==> config.mk <==
export PLATFORM = asap7
export DESIGN_NAME = uart_tx_arbiter_flat
export DESIGN_NICKNAME = d
export VERILOG_FILES = /design/src/rtl/uart_tx_arbiter_if.sv /design/src/rtl/uart_tx_arbiter.sv /design/src/flat_wrapper.sv
export SDC_FILE = /design/constraint.sdc
export NUM_CORES = 1
export LEC_CHECK = 0
export BUFFER_PORTS_ARGS = -buffer_cell BUFx2_ASAP7_75t_R
export CAP_MARGIN = 20
export CORE_ASPECT_RATIO = 0.8
export CORE_MARGIN = 1.2
export CORE_UTILIZATION = 30
export CORNER = BC
export CTS_CLUSTER_DIAMETER = 20
export CTS_CLUSTER_SIZE = 24
export DETAILED_ROUTE_END_ITERATION = 16
export GPL_TIMING_DRIVEN = 0
export PLACE_DENSITY = 0.59
export SYNTH_ARGS = -nofsm -noshare
export SYNTH_HDL_FRONTEND = slang
export SYNTH_SLANG_ARGS = --single-unit
export TNS_END_PERCENT = 20
==> constraint.sdc <==
# times in ps, capacitances in fF
create_clock -name clk -period 260 [get_ports clk]
set_input_delay 0 -clock clk [delete_from_list [all_inputs] [get_ports clk]]
set_output_delay 0 -clock clk [all_outputs]
set_load 5 [all_outputs]
==> src/rtl/uart_tx_arbiter_if.sv <==
// Bundle of requester-side and transmitter-side signals shared by the UART TX arbiter.
// The slave modport is the arbiter; the master modport is the requesters plus the transmitter.
interface uart_tx_arbiter_if #(
  parameter int unsigned N_REQ = 4
);
  logic [N_REQ-1:0]         req_valid;
  logic [8*N_REQ-1:0]       req_data;
  logic [N_REQ-1:0]         req_last;
  logic [N_REQ-1:0]         req_ready;
  logic                     tx_start;
  logic [7:0]               tx_data;
  logic                     tx_done;
  logic [$clog2(N_REQ)-1:0] grant_id;
  logic                     busy;

  modport slave (
    input  req_valid, req_data, req_last, tx_done,
    output req_ready, tx_start, tx_data, grant_id, busy
  );

  modport master (
    output req_valid, req_data, req_last, tx_done,
    input  req_ready, tx_start, tx_data, grant_id, busy
  );
endinterface

==> src/rtl/uart_tx_arbiter.sv <==
// Round-robin arbiter sharing one UART transmitter between N_REQ byte streams,
// with per-message grant locking and a hold timeout for stalled messages.
module uart_tx_arbiter #(
  parameter int unsigned N_REQ        = 4,
  parameter int unsigned HOLD_TIMEOUT = 20000
) (
  input  logic                  clk,
  input  logic                  rst,
  uart_tx_arbiter_if.slave      bus
);
  localparam int unsigned IDW     = $clog2(N_REQ);
  localparam int unsigned CW      = (HOLD_TIMEOUT > 1) ? $clog2(HOLD_TIMEOUT) : 1;
  localparam int unsigned HT_LAST = (HOLD_TIMEOUT > 0) ? HOLD_TIMEOUT - 1 : 0;

  typedef enum logic [1:0] {
    IDLE,
    LAUNCH,
    WAIT,
    HOLD
  } state_t;

  state_t           state_q;
  logic [IDW-1:0]   ptr_q;
  logic [IDW-1:0]   grant_q;
  logic [7:0]       tx_data_q;
  logic             tx_start_q;
  logic             last_q;
  logic [CW-1:0]    cnt_q;

  logic [7:0]       bytes [N_REQ];
  logic             win_found;
  logic [IDW-1:0]   win_idx;
  int unsigned      idx;
  logic [N_REQ-1:0] ready;
  logic [IDW-1:0]   sel_idx;
  logic             xfer;

  always_comb begin
    for (int unsigned i = 0; i < N_REQ; i++) begin
      bytes[i] = bus.req_data[8*i +: 8];
    end
  end

  // Search starts one past the last winner and wraps, so the previous owner is checked last.
  always_comb begin
    win_found = 1'b0;
    win_idx   = '0;
    idx       = 0;
    for (int unsigned k = 1; k <= N_REQ; k++) begin
      idx = (32'(ptr_q) + k) % N_REQ;
      if (!win_found && bus.req_valid[idx]) begin
        win_found = 1'b1;
        win_idx   = IDW'(idx);
      end
    end
  end

  always_comb begin
    ready   = '0;
    sel_idx = grant_q;
    if (state_q == IDLE) begin
      sel_idx = win_idx;
      if (win_found) ready[win_idx] = 1'b1;
    end else if (state_q == HOLD) begin
      ready[grant_q] = 1'b1;
    end
  end

  assign xfer = |(bus.req_valid & ready);

  always_ff @(posedge clk) begin
    if (rst) begin
      state_q    <= IDLE;
      ptr_q      <= IDW'(N_REQ - 1);
      grant_q    <= '0;
      tx_data_q  <= '0;
      tx_start_q <= 1'b0;
      last_q     <= 1'b0;
      cnt_q      <= '0;
    end else begin
      tx_start_q <= 1'b0;
      case (state_q)
        IDLE: begin
          if (xfer) begin
            tx_data_q  <= bytes[sel_idx];
            last_q     <= bus.req_last[sel_idx];
            grant_q    <= win_idx;
            ptr_q      <= win_idx;
            tx_start_q <= 1'b1;
            state_q    <= LAUNCH;
          end
        end
        LAUNCH: state_q <= WAIT;
        WAIT: begin
          if (bus.tx_done) begin
            if (last_q || HOLD_TIMEOUT == 0) begin
              state_q <= IDLE;
            end else begin
              cnt_q   <= '0;
              state_q <= HOLD;
            end
          end
        end
        HOLD: begin
          // A transfer wins over timeout expiry in the same cycle.
          if (xfer) begin
            tx_data_q  <= bytes[sel_idx];
            last_q     <= bus.req_last[sel_idx];
            tx_start_q <= 1'b1;
            state_q    <= LAUNCH;
          end else if (cnt_q == CW'(HT_LAST)) begin
            state_q <= IDLE;
          end else begin
            cnt_q <= cnt_q + CW'(1);
          end
        end
        default: state_q <= IDLE;
      endcase
    end
  end

  assign bus.req_ready = ready;
  assign bus.tx_start  = tx_start_q;
  assign bus.tx_data   = tx_data_q;
  assign bus.grant_id  = grant_q;
  assign bus.busy      = (state_q != IDLE);
endmodule

==> src/flat_wrapper.sv <==
// flat-port wrapper written by rule: the top's interface ports become plain ports
module uart_tx_arbiter_flat 
#(
  parameter int unsigned N_REQ        = 4,
  parameter int unsigned HOLD_TIMEOUT = 20000
)
  (clk, rst, bus_req_valid, bus_req_data, bus_req_last, bus_tx_done, bus_req_ready, bus_tx_start, bus_tx_data, bus_grant_id, bus_busy);
  uart_tx_arbiter_if #(.N_REQ(N_REQ)) bus_i ();
  input  logic clk;
  input  logic rst;
  input wire logic [$bits(bus_i.req_valid)-1:0] bus_req_valid;
  input wire logic [$bits(bus_i.req_data)-1:0] bus_req_data;
  input wire logic [$bits(bus_i.req_last)-1:0] bus_req_last;
  input wire logic [$bits(bus_i.tx_done)-1:0] bus_tx_done;
  output wire logic [$bits(bus_i.req_ready)-1:0] bus_req_ready;
  output wire logic [$bits(bus_i.tx_start)-1:0] bus_tx_start;
  output wire logic [$bits(bus_i.tx_data)-1:0] bus_tx_data;
  output wire logic [$bits(bus_i.grant_id)-1:0] bus_grant_id;
  output wire logic [$bits(bus_i.busy)-1:0] bus_busy;
  assign bus_i.req_valid = bus_req_valid;
  assign bus_i.req_data = bus_req_data;
  assign bus_i.req_last = bus_req_last;
  assign bus_i.tx_done = bus_tx_done;
  assign bus_req_ready = bus_i.req_ready;
  assign bus_tx_start = bus_i.tx_start;
  assign bus_tx_data = bus_i.tx_data;
  assign bus_grant_id = bus_i.grant_id;
  assign bus_busy = bus_i.busy;
  uart_tx_arbiter #(.N_REQ(N_REQ), .HOLD_TIMEOUT(HOLD_TIMEOUT)) u_core (.clk(clk), .rst(rst), .bus(bus_i));
endmodule
==> qor.txt, run 1 <==
status = finished, final reports clean
drt pass-1 iters = 2
final worst slack = 2.27 ps
# setup viols final = 0
Seq/Total Area, Yosys = 26.9%
die width = 14.2 um
die area = 169 um2
Fin Clk Skew = 2.66 ps
worst ir drop on vdd = 5.88 mV
diode count = 0
Req. time, crit path = 290 ps
pin count of the biggest net entering global routing = 11
syn nets = 337
RSZ-0062 raised after global routing = true
Non-Filler Instances = 452
post-layout min period = 258 ps
Setup crit start kind = flop
clk slew on worst S/H paths = 17 ps
cts bufs inserted = 5
Fillers = 546
GRT Residual Overflow = 0
area growth from synthesis to layout = 30.2%
Max FO, Critical Path = 4
f_max = 3.88 GHz
P_sw = 0.000497 W
Fin. Hold Viols = 0
synthesized area per cell = 0.114 um2
PwrDens = 28,400 nW/um2
Vias = 3,045
Final HPWL DP = 634 um
CTS max path bufs = 2
placed cells = 420
clock share of power = 12.1%
Worst-Skew Late Latency = 42 ps
Root Driver = BUFx4
port bufs = 58
sequential power share = 22.4%
Pint = 0.000745 W
Die Span Y = 11.9 um
DP Worst Slack = -22.2 ps
worst hold path depth = 4
CP Capture Type = flop
final wirelength = 836 um
worst slew pin tran = 48.9 ps
P_leak = 28.6 nW
worst setup path category = reg -> reg
wire per inst = 1.85 um
Iteration-0 DRC Markers = 35
library cells used by synthesis = 32
Slew Limit Fails = 0
Ports = 59
number of global-route vias before repair = 2,813
vias per cell = 6.74
DRC Markers = 0
GRT Overall Usage = 6.15%
yosys warns = 1
share of the synthesized area in the top cell type = 26.9%
# clock sinks = 31
post-synthesis cell area = 33.6 um2
global-route wire length before repair = 1.33 mm
Routed Antenna Nets = 0
max_cap viols = 0
top cells by area, synth = DFFHQNx1 (27%), AND2x2 (9.6%), AO21x1 (7.6%)
Syn Inst Count = 294
power share of the combinational group = 65.6%
Worst Hold Class = in -> reg
flops & latches, synth = 31
switching share of power = 40.0%
Rel. slew slack = 84.7%
Reg2Reg Depth = 8
Placer Congestion = 0.571
crit path DAT = 288 ps
core area = 108 um2
Nets = 426
Final Cycle Share = 99.1%
area leader, netlist = DFFHQNx1
htree depth = 2
CTS tree = built
share of layout cells above drive strength 1 = 53.4%
row count = 34
Initial Util = 31.1%
[Yosys cell counts]
cell      instances
AND2x2           37
DFFHQNx1         31
INVx1            30
AO21x1           29
OA21x2           22
NOR2x1           21
OR3x1            16
OA211x2          15
BUFx2            13
AND3x1           12
AOI21x1           8
AND4x1            7
NAND2x1           7
AO221x1           5
OAI21x1           5
OR2x2             5
OR4x1             4
AO32x1            3
AOI211x1          3
OA31x2            3
OR3x2             3
AND5x1            2
AO21x2            2
NOR3x1            2
OR4x2             2
AND4x2            1
AO31x2            1
AOI221x1          1
BUFx3             1
INVx2             1
NAND3x1           1
OR5x1             1
[power by group through the flow]
| stage | sequential (W) | combinational, W | clock, W |
|---|---|---|---|
| floorplan | 0.000281 | 0.000605 | 0 |
| global placement | 0.000286 | 0.000716 | 0 |
| detailed placement | 0.000286 | 0.000720 | 0 |
| CTS | 0.000279 | 0.000774 | 0.000151 |
| global route | 0.000281 | 0.000851 | 0.000158 |
| finish | 0.000278 | 0.000814 | 0.000150 |
[cell type report]
cell class | instances | area [um2] | share of cell area (%)
plain buffers | 14 | 1.30 | 2.97
clock buffers | 7 | 0.860 | 1.97
clock inverters | 1 | 0.0729 | 0.167
inverters | 31 | 1.37 | 3.14
multi-input cells | 218 | 22.7 | 51.9
flip-flops and latches | 31 | 9.08 | 20.8
well taps | 68 | 1.98 | 4.54
repair buffers | 82 | 6.36 | 14.5
[repair_timing]
action	CTS	global route
cloned	0	1
pin swaps	7	20
setup endpoints to repair	27	24
hold buffers	3	0
endpoints found under the hold margin	6	0
gates resized for setup	6	11
setup buffers	11	9
[worst max-delay path, stage by stage (launching register included)]
cell and delay (ps):
DFFHQNx1 44, OR3x2 29, OR4x2 37, OR3x2 28, OR3x2 27, OR4x1 33, OR2x2 19, OA21x2 17
AOI211x1 10
[path summary, 6_finish.rpt]
path / start / end / slack (ps)
worst max-delay path: u_core.cnt_q[0]$_SDFFE_PP0P_ / u_core.cnt_q[13]$_SDFFE_PP0P_ / 2
worst min-delay path: bus_tx_done / u_core.state_q[0]$_SDFFE_PP0P_ / 4
worst max register to register: u_core.cnt_q[0]$_SDFFE_PP0P_ / u_core.cnt_q[13]$_SDFFE_PP0P_ / 2
worst min register to register: u_core.cnt_q[2]$_SDFFE_PP0P_ / u_core.cnt_q[2]$_SDFFE_PP0P_ / 50
[metal layers]
layer  GRT usage [%]  wire length [um]
M2              15.0               353
M3              10.4               355
M4              2.11                77
M5              2.77                50
M6                 0                 0
M7                 0                 0
[state kept, by name (all words and copies together) (netlist names)]
register             cells
u_core.bus.grant_id      2
u_core.bus.tx_data       8
u_core.bus.tx_start      1
u_core.cnt_q            15
u_core.last_q            1
u_core.ptr_q             2
u_core.state_q           2
[kinds of logic after synthesis]
group	Yosys count	synth area share (%)
buffers and inverters	45	7.16
AO/OA/AOI/OAI	97	32.6
flip-flops	31	26.9
AND/OR/NAND/NOR	121	33.3
[metrics by stage]
step	cell area (um2)	utilization [%]	hold slack, ps	setup TNS, ps	total power (W)
after floorplan	33.6	-	14.3	-0.0412	0.000886
after global placement	39.8	36.8	33.0	-364	0.00100
after detailed placement	39.8	36.8	32.4	-385	0.00101
after CTS	42.2	39.0	1.56	0	0.00120
after global routing	43.7	40.4	3.41	-34.3	0.00129
final	43.7	40.4	4.18	0	0.00124
[layout by cell type (no fill, tap or decap), types with 6 or more instances in the layout]
master,n
BUFx2,72
AND3x1,11
AND4x1,7
BUFx4,6
INVx1,30
AO21x1,27
OR3x1,15
AND2x2,37
NAND2x1,7
DFFHQNx1,28
OA211x2,15
NOR2x1,21
AOI21x1,8
BUFx3,20
OA21x2,22
Power figures use the tool's default switching activity.
==> run 2: changes to the inputs <==
MAX_ROUTING_LAYER = M5   (was not set)
PLACE_DENSITY = 0.55   (was 0.59)
==> run 2 against run 1 <==
- cell area shrank 1.4%
- die area stayed put
- the flow now finishes with violations (negative setup slack)
- first-iteration DRC count grew 110%
- critical path depth did not move
- highest routed layer unchanged
- largest cell class unchanged
==> qor.txt, run 2 (synthesis results as in run 1) <==
final worst slack = -1.37 ps (-3.64 ps)
CP Cell Sequence = OR3x2 -> OR4x2 -> OR3x2 -> OR3x2 -> OR4x1 -> OR2x2 -> OA21x2 -> AOI211x1
Setup crit start kind = flop
Worst Hold Class = in -> reg
worst slew pin tran = 48.6 ps (-0.289 ps)
max reg flops = 15 (unchanged)
htree depth = 2 (unchanged)
number of global-route vias before repair = 2,807 (-0.21%)
Die Span Y = 11.9 um (unchanged)
Power Total = 0.00126 W (+1.1%)
vias per cell = 6.54 (-3.0%)
Initial Util = 31.1% (unchanged)
worst ir drop on vdd = 5.60 mV (-4.9%)
Reg2Reg Depth = 8 (unchanged)
Worst-Skew Late Latency = 42 ps (about the same)
diode count = 0 (unchanged)
Final Cycle Share = 101% (+1.4 points)
Routed Antenna Nets = 0 (unchanged)
Nets = 419 (-1.6%)
Placer Congestion = 0.610 (+6.8%)
most frequent cell on the critical path = OR3x2
Worst Setup EP = u_core.cnt_q[13]$_SDFFE_PP0P_
Root Driver = BUFx4
final hold slack = 3.92 ps (-0.256 ps)
Vias = 2,909 (-4.5%)
drt pass-1 iters = 3 (+1)
max_cap viols = 0 (unchanged)
die area = 169 um2 (unchanged)
pin count of the biggest net entering global routing = 11 (unchanged)
f_max = 3.83 GHz (-1.4%)
capturing point of the worst reg2reg path = u_core.cnt_q[13]$_SDFFE_PP0P_
Non-Filler Instances = 445 (-1.5%)
Largest Register = u_core.cnt_q
RSZ-0062 raised after global routing = true
Final HPWL DP = 639 um (+0.80%)
Fin. Hold Viols = 0 (unchanged)
Fin Clk Skew = 2.95 ps (+0.292 ps)
failing checks = negative setup slack
Worst path slowest cell = DFFHQNx1
Req. time, crit path = 289 ps (about the same)
# clock sinks = 31 (unchanged)
P_leak = 28.1 nW (-1.6%)
most common cell after layout, fill and taps aside = BUFx2
clk slew on worst S/H paths = 17 ps (about the same)
CTS tree = built
share of layout cells above drive strength 1 = 50.7% (-2.7 points)
final wirelength = 830 um (-0.72%)
Critical Path Source = u_core.cnt_q[1]$_SDFFE_PP0P_
cts bufs inserted = 5 (unchanged)
GRT Overall Usage = 8.01% (+1.9 points)
DRC Markers = 0 (unchanged)
origin of the critical flop-to-flop path = u_core.cnt_q[1]$_SDFFE_PP0P_
most frequent cells in the layout = BUFx2 (72), AND2x2 (37), DFFHQNx1 (31)
Slew Limit Fails = 0 (unchanged)
CTS max path bufs = 2 (unchanged)
crit path DAT = 291 ps (+3 ps)
Fillers = 574 (+5.1%)
area growth from synthesis to layout = 28.4%
core area = 108 um2 (unchanged)
CP Capture Type = flop
PwrDens = 29,100 nW/um2 (+2.6%)
post-layout min period = 261 ps (+3.64 ps)
Multi-input gate area = 22.4 um2 (-1.5%)
Ports = 59 (unchanged)
GRT Residual Overflow = 0 (unchanged)
worst setup path category = reg -> reg
row count = 34 (unchanged)
status = complete, but fails checks
Iteration-0 DRC Markers = 73 (+110%)
placed cells = 420 (unchanged)
# setup viols final = 3 (+3)
Hold Path Origin = bus_tx_done
global-route wire length before repair = 1.33 mm (-0.23%)
setup_tns = -3.46 ps (-3.46 ps)
port bufs = 58 (unchanged)
register area = 9.04 um2 (-0.48%)
CP max stage delay = 44 ps (about the same)
reg2reg setup slack = -1 ps (-4 ps)
wire per inst = 1.87 um (+0.84%)
Max FO, Critical Path = 5 (+1)
Rel. slew slack = 84.8% (+0.090 points)
die width = 14.2 um (unchanged)
==> run 2: through the flow <==
stage          utilization (%)  setup WS, ps  instance area, um2
2_1_floorplan                -       -0.0412                33.6
3_5_place_dp              36.8         -22.9                39.8
3_3_place_gp              36.8         -22.1                39.8
5_1_grt                   39.9         -8.05                43.1
4_1_cts                   39.6         -3.27                42.7
6_report                  39.9         -1.37                43.1
==> run 2: power by group <==
| part | switching (W) | internal [W] |
|---|---|---|
| registers | 0.0000358 | 0.000243 |
| logic | 0.000386 | 0.000401 |
| clock network | 0.0000667 | 0.000123 |
| total | 0.000488 | 0.000767 |
==> run 2: worst min-delay path by stage <==
| stage | cells past startpoint | slack (ps) | to |
|---|---|---|---|
| after floorplan | 2 | 14 | u_core.cnt_q[8]$_SDFFE_PP0P_ |
| after global placement | 3 | 33 | u_core.cnt_q[8]$_SDFFE_PP0P_ |
| after detailed placement | 3 | 33 | u_core.cnt_q[8]$_SDFFE_PP0P_ |
| after CTS | 4 | 2 | u_core.state_q[0]$_SDFFE_PP0P_ |
| after global routing | 4 | 2 | u_core.state_q[0]$_SDFFE_PP0P_ |
| final | 4 | 4 | u_core.state_q[0]$_SDFFE_PP0P_ |
==> run 2: final cells by class <==
cell class	count	area share (%)
Tap cell	68	4.60
Clock buffer	8	2.81
Multi-Input combinational cell	218	51.9
Sequential cell	31	21.0
Inverter	31	3.18
Timing Repair Buffer	75	13.6
Buffer	14	3.01
==> run 2: worst max-delay path, delay by kind of cell (launching register included) <==
| kind | cells | cell delay, ps |
|---|---|---|
| AND/OR/NAND/NOR | 6 | 176 |
| flip-flops | 1 | 44 |
| AO/OA/AOI/OAI | 2 | 27 |
==> run 2: timing repair <==
action,4_1_cts,5_1_grt
gates resized for setup,10,0
pin swaps,13,6
hold buffers,3,0
endpoints found under the setup margin,27,28
setup buffers,10,4
hold endpoints to repair,6,0
==> run 2: layer usage <==
metal | wire length (um) | up-vias | global-route usage [%]
M4 | 60 | 49 | 2.09
M2 | 374 | 1516 | 15.1
M1 | - | 1208 | -
M7 | 0 | - | -
M3 | 352 | 136 | 10.6
M6 | 0 | 0 | -
M5 | 42 | 0 | 2.37
==> run 3: changes to the inputs <==
ABC_AREA = 1   (was not set)
PLACE_DENSITY = 0.52   (was 0.55)
clock period = 291 ps   (was 260 ps; I/O delays follow)
==> run 3 against run 2 <==
- the run ends with negative hold slack, negative setup slack unresolved
- register-to-register slack hardly changed
- clock power shrank 38%
- clock-buffer cell count unchanged
- cell count grew 31%
- cell area increased by 32%
- flip-flop and latch count is the same
- global-route usage down 0.60 points
- synthesized cell count rose by 28%
- routed wire length is 19% higher
- first-iteration DRC count shrank 12%
==> qor.txt, run 3 <==
Reg2Reg Depth = 18 (+10)
Worst Hold Class = in -> reg
syn nets = 419 (+24%)
f_max = 3.43 GHz (-10%)
global-route wire length before repair = 1.58 mm (+19%)
setup_tns = -0.932 ps (+2.52 ps)
Cell Area, Placed = 50.1 um2 (+26%)
most frequent cells in the layout = BUFx2 (118), INVx1 (60), AOI21x1 (36)
Worst-Skew Late Latency = 41 ps (about the same)
Fin Clk Skew = 1.96 ps (-0.994 ps)
max_cap viols = 0 (unchanged)
top-count cell post-synth = INVx1
reg2reg setup slack = -0.9 ps (about the same)
area growth from synthesis to layout = 30.0%
CTS tree = built
Power Total = 0.00137 W (+9.5%)
clock share of power = 8.6% (-6.5 points)
Fin. Hold Viols = 2 (+2)
core area = 142 um2 (+31%)
Final HPWL DP = 736 um (+15%)
Die Span Y = 13.2 um (+11%)
DRC Markers = 0 (unchanged)
cts bufs inserted = 5 (unchanged)
diode count = 0 (unchanged)
row count = 39 (+15%)
capturing point of the worst reg2reg path = u_core.state_q[0]$_SDFFE_PP0P_
sequential power share = 16.7% (-5.5 points)
worst setup path category = reg -> reg
library cells used by synthesis = 35 (+9.4%)
Crit path max-delay family = simple AND/OR/NAND/NOR gates
share of layout cells above drive strength 1 = 43.2% (-7.5 points)
Initial Util = 30.9% (-0.16 points)
Slew Limit Fails = 0 (unchanged)
Worst Setup EP = u_core.state_q[0]$_SDFFE_PP0P_
# clock sinks = 31 (unchanged)
M3 wire length = 421 um (+20%)
Syn Inst Count = 376 (+28%)
post-layout min period = 292 ps (+30.6 ps)
Nets = 547 (+31%)
P_leak = 37.0 nW (+31%)
worst ir drop on vdd = 5.51 mV (-1.5%)
Largest Register = u_core.cnt_q
worst path bufs/invs = 4 (+4)
failing checks = negative hold slack, negative setup slack
CP Cell Sequence = BUFx6f -> BUFx6f -> NAND2x2 -> NAND2x2 -> NOR2x2 -> NAND2x2 -> OAI21x1 -> OAI21x1 -> NAND2x2 -> OAI21x1 -> NAND2x2 -> NAND2x2 -> OAI21x1 -> BUFx12 -> BUFx6f -> NAND2x2 -> NAND2x1 -> AOI21x1
origin of the critical flop-to-flop path = u_core.ptr_q[0]$_SDFFE_PP1P_
# setup viols final = 1 (-2)
area leader, netlist = DFFHQNx1
CP Depth = 18 (+10)
GRT Residual Overflow = 0 (unchanged)
top sig layer = M5
wire per inst = 1.69 um (-9.1%)
dominant synthesized flop cell = DFFHQNx1
Vias = 3,402 (+17%)
final wirelength = 988 um (+19%)
Setup crit start kind = flop
synthesized area per cell = 0.116 um2 (+1.9%)
CTS max path bufs = 2 (unchanged)
placed cells = 509 (+21%)
Iteration-0 DRC Markers = 64 (-12%)
die width = 15.9 um (+12%)
switching share of power = 47.9% (+9.1 points)
most frequent cell on the critical path = NAND2x2
Worst path slowest cell = DFFHQNx1
Max FO, Critical Path = 7 (+2)
flops & latches, synth = 31 (unchanged)
Async S/R FF share, synth = 0% (unchanged)
crit path DAT = 323 ps (+32 ps)
share of the synthesized area in the top cell type = 20.7% (-6.3 points)
power share of the combinational group = 74.7% (+12 points)
Pint = 0.000715 W (-6.8%)
yosys warns = 1 (unchanged)
htree depth = 2 (unchanged)
Final Cycle Share = 100% (-0.21 points)
Seq/Total Area, Yosys = 20.7% (-6.3 points)
CP max stage delay = 40 ps (-5 ps)
post-synthesis cell area = 43.8 um2 (+30%)
clk slew on worst S/H paths = 15 ps (-2 ps)
Rel. slew slack = 81.1% (-3.7 points)
max reg flops = 15 (unchanged)
PwrDens = 24,100 nW/um2 (-17%)
worst slew pin tran = 60.4 ps (+11.9 ps)
final hold slack = -0.539 ps (-4.46 ps)
Placer Congestion = 0.597 (-2.1%)
CP Capture Type = flop
RSZ-0062 raised after global routing = true
die area = 210 um2 (+24%)
status = complete, but fails checks
WL M4 = 60 um (unchanged)
P_sw = 0.000659 W (+35%)
number of global-route vias before repair = 3,337 (+19%)
port bufs = 55 (-5.2%)
vias per cell = 5.84 (-11%)
drt pass-1 iters = 4 (+1)
top cells by count, synth = INVx1 (62), NOR2x1 (38), AOI21x1 (36)
Root Driver = BUFx4
Non-Filler Instances = 583 (+31%)
Ports = 59 (unchanged)
pin count of the biggest net entering global routing = 16 (+5)
most common cell after layout, fill and taps aside = BUFx2
top cells by area, synth = DFFHQNx1 (21%), AOI21x1 (9.6%), NAND3x1 (8.1%)
final worst slack = -0.932 ps (+0.441 ps)
Req. time, crit path = 322 ps (+32 ps)
Routed Antenna Nets = 0 (unchanged)
Critical Path Source = u_core.ptr_q[0]$_SDFFE_PP1P_
DRT M2 WL = 481 um (+29%)
fin util = 40.2% (+0.32 points)
Fillers = 710 (+24%)
GRT Overall Usage = 7.41% (-0.60 points)
Final Cell Area = 56.9 um2 (+32%)
==> run 3: layer usage <==
layer  vias up  GRT usage [%]
M1        1464              -
M3         124           10.3
M7           -              -
M2        1787           14.9
M5           0           1.14
M4          27           1.48
M6           0              -
==> run 3: stage by stage <==
stage / hold slack, ps / worst slack, ps
global route: 1.28 / -12.0
floorplan: 14.9 / -10.5
global placement: 20.8 / -25.1
finish: -0.539 / -0.932
CTS: 1.88 / -5.82
detailed placement: 21.6 / -27.4
==> run 3: power groups by stage <==
stage	combinational (W)	sequential, W	clock (W)
global placement	0.000919	0.000235	0
finish	0.00103	0.000229	0.000118
detailed placement	0.000925	0.000235	0
global route	0.00107	0.000231	0.000126
CTS	0.000991	0.000229	0.000121
floorplan	0.000796	0.000233	0
==> run 3: cell families (layout without fill, tap and decap cells) <==
| family | count (synthesis) | count (layout) | share of synthesized area, % |
|---|---|---|---|
| buffers and inverters | 89 | 218 | 13.9 |
| and+or+nand+nor | 133 | 133 | 33.4 |
| DFF | 31 | 31 | 20.7 |
| xor gates and xnor gates | 9 | 9 | 3.33 |
| AOI/OAI and AO/OA | 114 | 114 | 28.7 |
==> run 3: repair_timing <==
item | 4_1_cts | 5_1_grt
cloned | 1 | 0
hold buffers | 58 | 0
hold endpoints to repair | 20 | 0
setup buffers | 6 | 3
pin swaps | 25 | 17
endpoints found under the setup margin | 27 | 26
resized for setup | 21 | 9
==> run 3: how the worst min path moves through the flow <==
| stage | start | end | cells past startpoint |
|---|---|---|---|
| floorplan | bus_req_data[16] | u_core.bus.tx_data[0]$_SDFFE_PP0P_ | 3 |
| global placement | rst | u_core.cnt_q[7]$_SDFFE_PP0P_ | 2 |
| detailed placement | rst | u_core.cnt_q[6]$_SDFFE_PP0P_ | 2 |
| CTS | bus_req_valid[0] | u_core.ptr_q[0]$_SDFFE_PP1P_ | 5 |
| global route | bus_req_valid[0] | u_core.ptr_q[1]$_SDFFE_PP1P_ | 5 |
| finish | bus_req_valid[0] | u_core.ptr_q[0]$_SDFFE_PP1P_ | 5 |
==> run 3: final cells by class <==
class	count	area, um2	share of cell area, %
Timing Repair Buffer	123	9.46	16.6
Tap cell	78	2.27	4.00
Multi-Input combinational cell	256	29.1	51.2
Inverter	66	3.18	5.58
Sequential cell	31	9.04	15.9
Buffer	21	3.02	5.30
Clock buffer	8	0.816	1.43
==> run 3: worst min-delay path: stages <==
cell     delay (ps)
BUFx6f           11
AOI22x1           8
NAND2x2          11
AO21x1           14
NAND3x1           6
